`src/rtl/mips_tb_pkg.sv`:
```
// rtl/mips_tb_pkg.sv - shared types and helpers for the instruction ROM harness
package mips_tb_pkg;

    localparam logic [31:0] NOP_WORD     = 32'h0000_0000;
    localparam logic [31:0] RESET_VECTOR = 32'hBFC0_0000;

    typedef enum logic {
        READY,
        WAIT
    } fetch_state_t;

    typedef enum logic [1:0] {
        RUN,
        DONE,
        TIMEOUT
    } mon_state_t;

    function automatic logic [31:0] byte_swap32(input logic [31:0] w);
        return {w[7:0], w[15:8], w[23:16], w[31:24]};
    endfunction

endpackage

```
`src/rtl/mips_run_monitor.sv`:
```
// rtl/mips_run_monitor.sv - cycle counter with halt detect and timeout flag
module mips_run_monitor
    import mips_tb_pkg::*;
#(
    parameter logic [31:0] HALT_ADDR      = 32'h0000_0000,
    parameter int          TIMEOUT_CYCLES = 200
) (
    input  logic        clk,
    input  logic        rst_n,
    input  logic [31:0] instr_address,
    input  logic        cpu_active,
    output logic [31:0] cycle_count,
    output logic        done,
    output logic        timeout
);

    localparam logic [31:0] LAST_CYCLE = 32'(TIMEOUT_CYCLES - 1);

    mon_state_t mon_state;

    always_ff @(posedge clk or negedge rst_n) begin
        if (!rst_n) begin
            mon_state   <= RUN;
            cycle_count <= 32'd0;
            done        <= 1'b0;
            timeout     <= 1'b0;
        end else begin
            case (mon_state)
                RUN: begin
                    // Halt wins over timeout; the counter freezes on the terminal edge.
                    if (instr_address == HALT_ADDR && !cpu_active) begin
                        mon_state <= DONE;
                        done      <= 1'b1;
                    end else if (cycle_count == LAST_CYCLE) begin
                        mon_state <= TIMEOUT;
                        timeout   <= 1'b1;
                    end else if (cycle_count != 32'hFFFF_FFFF) begin
                        cycle_count <= cycle_count + 32'd1;
                    end
                end
                DONE:    mon_state <= DONE;
                TIMEOUT: mon_state <= TIMEOUT;
                default: mon_state <= RUN;
            endcase
        end
    end

endmodule

```
`src/rtl/mips_instr_rom_harness.sv`:
```
// rtl/mips_instr_rom_harness.sv - preloadable instruction memory with wait states and run monitor
module mips_instr_rom_harness
    import mips_tb_pkg::*;
#(
    parameter logic [31:0] BASE_ADDR      = RESET_VECTOR,
    parameter int          DEPTH          = 64,
    parameter int          WAIT_STATES    = 0,
    parameter int          BYTE_SWAP      = 1,
    parameter logic [31:0] HALT_ADDR      = 32'h0000_0000,
    parameter int          TIMEOUT_CYCLES = 200
) (
    input  logic                     clk,
    input  logic                     reset,
    input  logic                     load_en,
    input  logic [$clog2(DEPTH)-1:0] load_index,
    input  logic [31:0]              load_word,
    input  logic [31:0]              instr_address,
    input  logic                     cpu_active,
    output logic [31:0]              instr_readdata,
    output logic                     instr_valid,
    output logic                     fault,
    output logic [31:0]              cycle_count,
    output logic                     done,
    output logic                     timeout
);

    localparam int          IW     = $clog2(DEPTH);
    localparam logic [3:0]  WS     = 4'(WAIT_STATES);
    localparam logic [31:0] SPAN   = 32'(4 * DEPTH);

    logic [31:0]   mem [DEPTH];
    logic [31:0]   offset;
    logic          in_range;
    logic [IW-1:0] idx;
    logic [31:0]   word;

    fetch_state_t  fetch_state;
    logic [3:0]    wait_cnt;
    logic [31:0]   last_addr;
    logic          valid_q;

    assign offset   = instr_address - BASE_ADDR;
    assign in_range = (instr_address[1:0] == 2'b00) && (offset < SPAN);
    assign idx      = offset[IW+1:2];
    assign word     = in_range ? mem[idx] : NOP_WORD;

    assign instr_readdata = (BYTE_SWAP != 0) ? byte_swap32(word) : word;

    // Combinational drop on an address change so the CPU never samples stale data.
    assign instr_valid = (WAIT_STATES == 0) ? valid_q
                       : (fetch_state == READY) && (instr_address == last_addr);

    // Array is deliberately left out of reset so preloads survive a reset pulse.
    always_ff @(posedge clk) begin
        if (load_en) begin
            mem[load_index] <= load_word;
        end
    end

    always_ff @(posedge clk or negedge reset) begin
        if (!reset) begin
            fetch_state <= WAIT;
            wait_cnt    <= WS;
            last_addr   <= 32'hFFFF_FFFF;
            valid_q     <= 1'b0;
            fault       <= 1'b0;
        end else begin
            valid_q <= 1'b1;
            if (instr_valid && !in_range && instr_address != HALT_ADDR) begin
                fault <= 1'b1;
            end
            if (instr_address != last_addr) begin
                fetch_state <= WAIT;
                wait_cnt    <= WS;
                last_addr   <= instr_address;
            end else if (fetch_state == WAIT) begin
                if (wait_cnt <= 4'd1) begin
                    fetch_state <= READY;
                end else begin
                    wait_cnt <= wait_cnt - 4'd1;
                end
            end
        end
    end

    mips_run_monitor #(
        .HALT_ADDR      (HALT_ADDR),
        .TIMEOUT_CYCLES (TIMEOUT_CYCLES)
    ) u_monitor (
        .clk           (clk),
        .rst_n         (reset),
        .instr_address (instr_address),
        .cpu_active    (cpu_active),
        .cycle_count   (cycle_count),
        .done          (done),
        .timeout       (timeout)
    );

endmodule

```
`config.mk`:
```
export PLATFORM = ihp-sg13g2
export DESIGN_NAME = mips_instr_rom_harness
export DESIGN_NICKNAME = d
export VERILOG_FILES = /design/src/rtl/mips_tb_pkg.sv /design/src/rtl/mips_run_monitor.sv /design/src/rtl/mips_instr_rom_harness.sv
export SDC_FILE = /design/constraint.sdc
export NUM_CORES = 2
export LEC_CHECK = 0
export BUFFER_PORTS_ARGS = -buffer_cell sg13g2_buf_1
export CAP_MARGIN = 30
export CORE_AREA = 35 35 578 581
export DETAILED_ROUTE_END_ITERATION = 16
export DIE_AREA = 0 0 613 616
export HOLD_SLACK_MARGIN = 0.06
export PLACE_DENSITY = 0.81
export SETUP_SLACK_MARGIN = 0.4
export SKIP_LAST_GASP = 1
export SLEW_MARGIN = 20
export SYNTH_ARGS = -nofsm -noshare
export SYNTH_HDL_FRONTEND = slang
export SYNTH_SLANG_ARGS = --single-unit
export TNS_END_PERCENT = 20
```
`constraint.sdc`:
```
create_clock -name clk -period 3.05 [get_ports clk]
set_clock_uncertainty 0.15 [all_clocks]
set_input_delay 0.61 -clock clk [delete_from_list [all_inputs] [get_ports clk]]
set_output_delay 0.61 -clock clk [all_outputs]
set_load 0.02 [all_outputs]
```
==> results.ini <==
[critical_path]
crit_top_cell=buf_8
critPathMaxStageDelay_ns=0.25
cp_slowest_cell=a221oi_1
worstPathMaxFanout=4
worstSetupStartpointType=input pin
path_cells=buf_16, nor4_2, nand4_1, buf_2, nor3_2, buf_8, nand2_2, buf_8, buf_16, a221oi_1, a22oi_1, buf_2, inv_2, buf_8
worst-path-buf-inv=8
worstSetupPathType=in -> out
crit_required_ns=2.29
endpoint_kind=primary output
critPathArrivalTime_ns=2.41
cpLargestDelayFamily=buffers and inverters

[route]
wl_metal3_mm=178.6
vias_per_cell=6.464
wl_mm=389.6
ant_nets=0
wire_per_inst_um=41.73
vias=60360
drtPass1Iterations=5
drtIter0Drc=3636
drcViolationCount=0
metal4_length_mm=14.08
wirelength_metal2_mm=196.2

[global_routing]
grt_start_max_net_pins=17
gr-total-overflow=0
grt.busiest_layer=Metal2
metal4_usage_pct=0.5932
grt_util_all_layers_pct=12.85
grt_pass1_wl_mm=555.8
grt_pass1_vias=63760
antenna_found_initial=12
metal3_usage_pct=21.45
grt_util_metal2_pct=30.14

[layout]
nFillCells=10860
finalNetCount=9396
syn2layout_area_growth_pct=21.70
fin_util_pct=72.89
drive_gt1_share_pct=10.16

[sta]
rsz0062_at_grt=true
fin_crit_sh_pct=104.0
finalCriticalPeriod_ns=3.173
hold_viol=0
finalMaxSlewViolations=0
tns_ns=-0.2830
drv_fanout=1
worstMarginPinSlew_ns=1.175
slew_headroom_pct=53.16
fmax_mhz=315.2
setup_ws_ns=-0.1231
final-setup-viol-count=6

[floorplan]
die_height_um=616
die_area_um2=377600
num_tap_cells=0
die_w_um=613
rows=143
ios=142
initial_utilization_pct=59.89
core-area_um2=293400

[clock_tree]
cts_tree=built
cts_made_buffers=342
cts-htree-levels=6
cts_buffer_depth=4
cts_root_buf=buf_16
cts.sinks=2086
path_clk_slew_ns=0.02
clk_latency_ns=0.45

[power_and_ir_drop]
power_leakage_uw=6.779
vdd_drop_max_v=0.008386
power.density_nw_per_um2=347.5

[synthesis]
synth_cells=6380
synth_top_area_cell=dfrbpq_1
yosys.cell_types.count=37
synth.yosys.warnings=1
yosys-top-cells-count=mux2_1, dfrbpq_1, mux4_1, buf_2, buf_1
synth_ff_type=dfrbpq_1
synth_top_area_share_pct=58.14
synth.most_common_cell=mux2_1
yosys-top-cells-area=dfrbpq_1, mux2_1, mux4_1
seq_area_frac_synth_pct=58.14
synth_area_um2=175800
postSynthAreaPerCell_um2=27.55
ys_ff_latch=2086

[placed_design]
hpwl_mm=283.8
io_buffers=141
place_congestion=0.5068

[hold_path]
hold_class=reg -> reg

[outcome]
outcome=finished with violations
violations=max-fanout violations, negative setup slack

[job]
cap_violations=0

## flip-flops by register name (all words and copies together), names as in the netlist
name / count
fault: 1
instr_valid: 1
mem: 2048
u_monitor.cycle_count: 32
u_monitor.done: 1
u_monitor.mon_state: 2
u_monitor.timeout: 1
## report_power, final
part	internal, uW	total [uW]	switching, uW
Combinational	3420	5710	2280
Clock	17000	25600	8510
Sequential	41800	43100	1310
## area by class of cell
class	instances	area (um2)	area share, %
multi-input cells	3493	66370	31.03
tie cells	2049	14870	6.952
inverters	12	72.58	0.03393
clock buffers	357	16190	7.571
flip-flops and latches	2086	102200	47.78
diodes	2	10.89	0.005090
clock inverters	1	7.258	0.003393
repair buffers	1338	14170	6.627
## routing by layer
layer / up-vias / part of all wire [%]
Metal1: 29450 / -
Metal2: 29340 / 50
Metal3: 1527 / 46
Metal4: 46 / 3.6
Metal5: - / 0.20
## per-stage QoR
stage / hold WS, ns / std cells / cell area, um2 / worst slack, ns / total power (uW)
finish: 0.1299 / 9338 / 213900 / -0.1231 / 74330
global route: 0.1423 / 9337 / 213900 / -0.1767 / 75800
CTS: 0.1298 / 9333 / 213700 / -0.07269 / 74070
detailed placement: 0.1223 / 8962 / 197000 / -0.5148 / 48770
global placement: 0.1121 / 8958 / 196900 / -0.5120 / 48480
floorplan: 0.1467 / 8428 / 190600 / 0.4583 / 47050
## cell usage in the layout (no fill, tap or decap), drive strengths merged, types with 30 or more instances in the layout
master	netlist	layout
a21oi	73	73
a221oi	40	40
a22oi	40	40
and2	30	30
buf	788	1695
dfrbpq	2086	2086
mux2	2100	2100
mux4	520	520
nand2	62	62
nand2b	156	156
nand3	56	56
nor2	82	82
o21ai	205	205
tiehi	1	2049
## cell families after synthesis
| logic type | synth area share (%) |
|---|---|
| DFF | 58.14 |
| xor gates and xnor gates | 0.2312 |
| other | 0.004129 |
| AOI/OAI and AO/OA | 2.027 |
| muxes | 32.95 |
| and+or+nand+nor | 2.511 |
| buffers and inverters | 4.129 |
## final timing paths
check	slack, ns	from	endpoint	cells past startpoint
min	0.13	u_monitor.mon_state[1]	u_monitor.mon_state[0]	1
max reg2reg	1.32	u_monitor.cycle_count[0]	u_monitor.cycle_count[30]	7
max	-0.12	instr_address[10]	instr_readdata[12]	14
min in group asynchronous	0.42	reset	fault	1
min reg2reg	0.13	u_monitor.mon_state[1]	u_monitor.mon_state[0]	1
max in group asynchronous	1.89	reset	u_monitor.cycle_count[0]	3
## what timing repair did
item	CTS	global route
pin swaps	19	9
hold buffers	0	0
setup endpoints to repair	32	32
gates cloned	0	0
gates resized for setup	75	24
endpoints found under the hold margin	0	0
setup buffers	13	3
(Power assumes the default switching activity.)
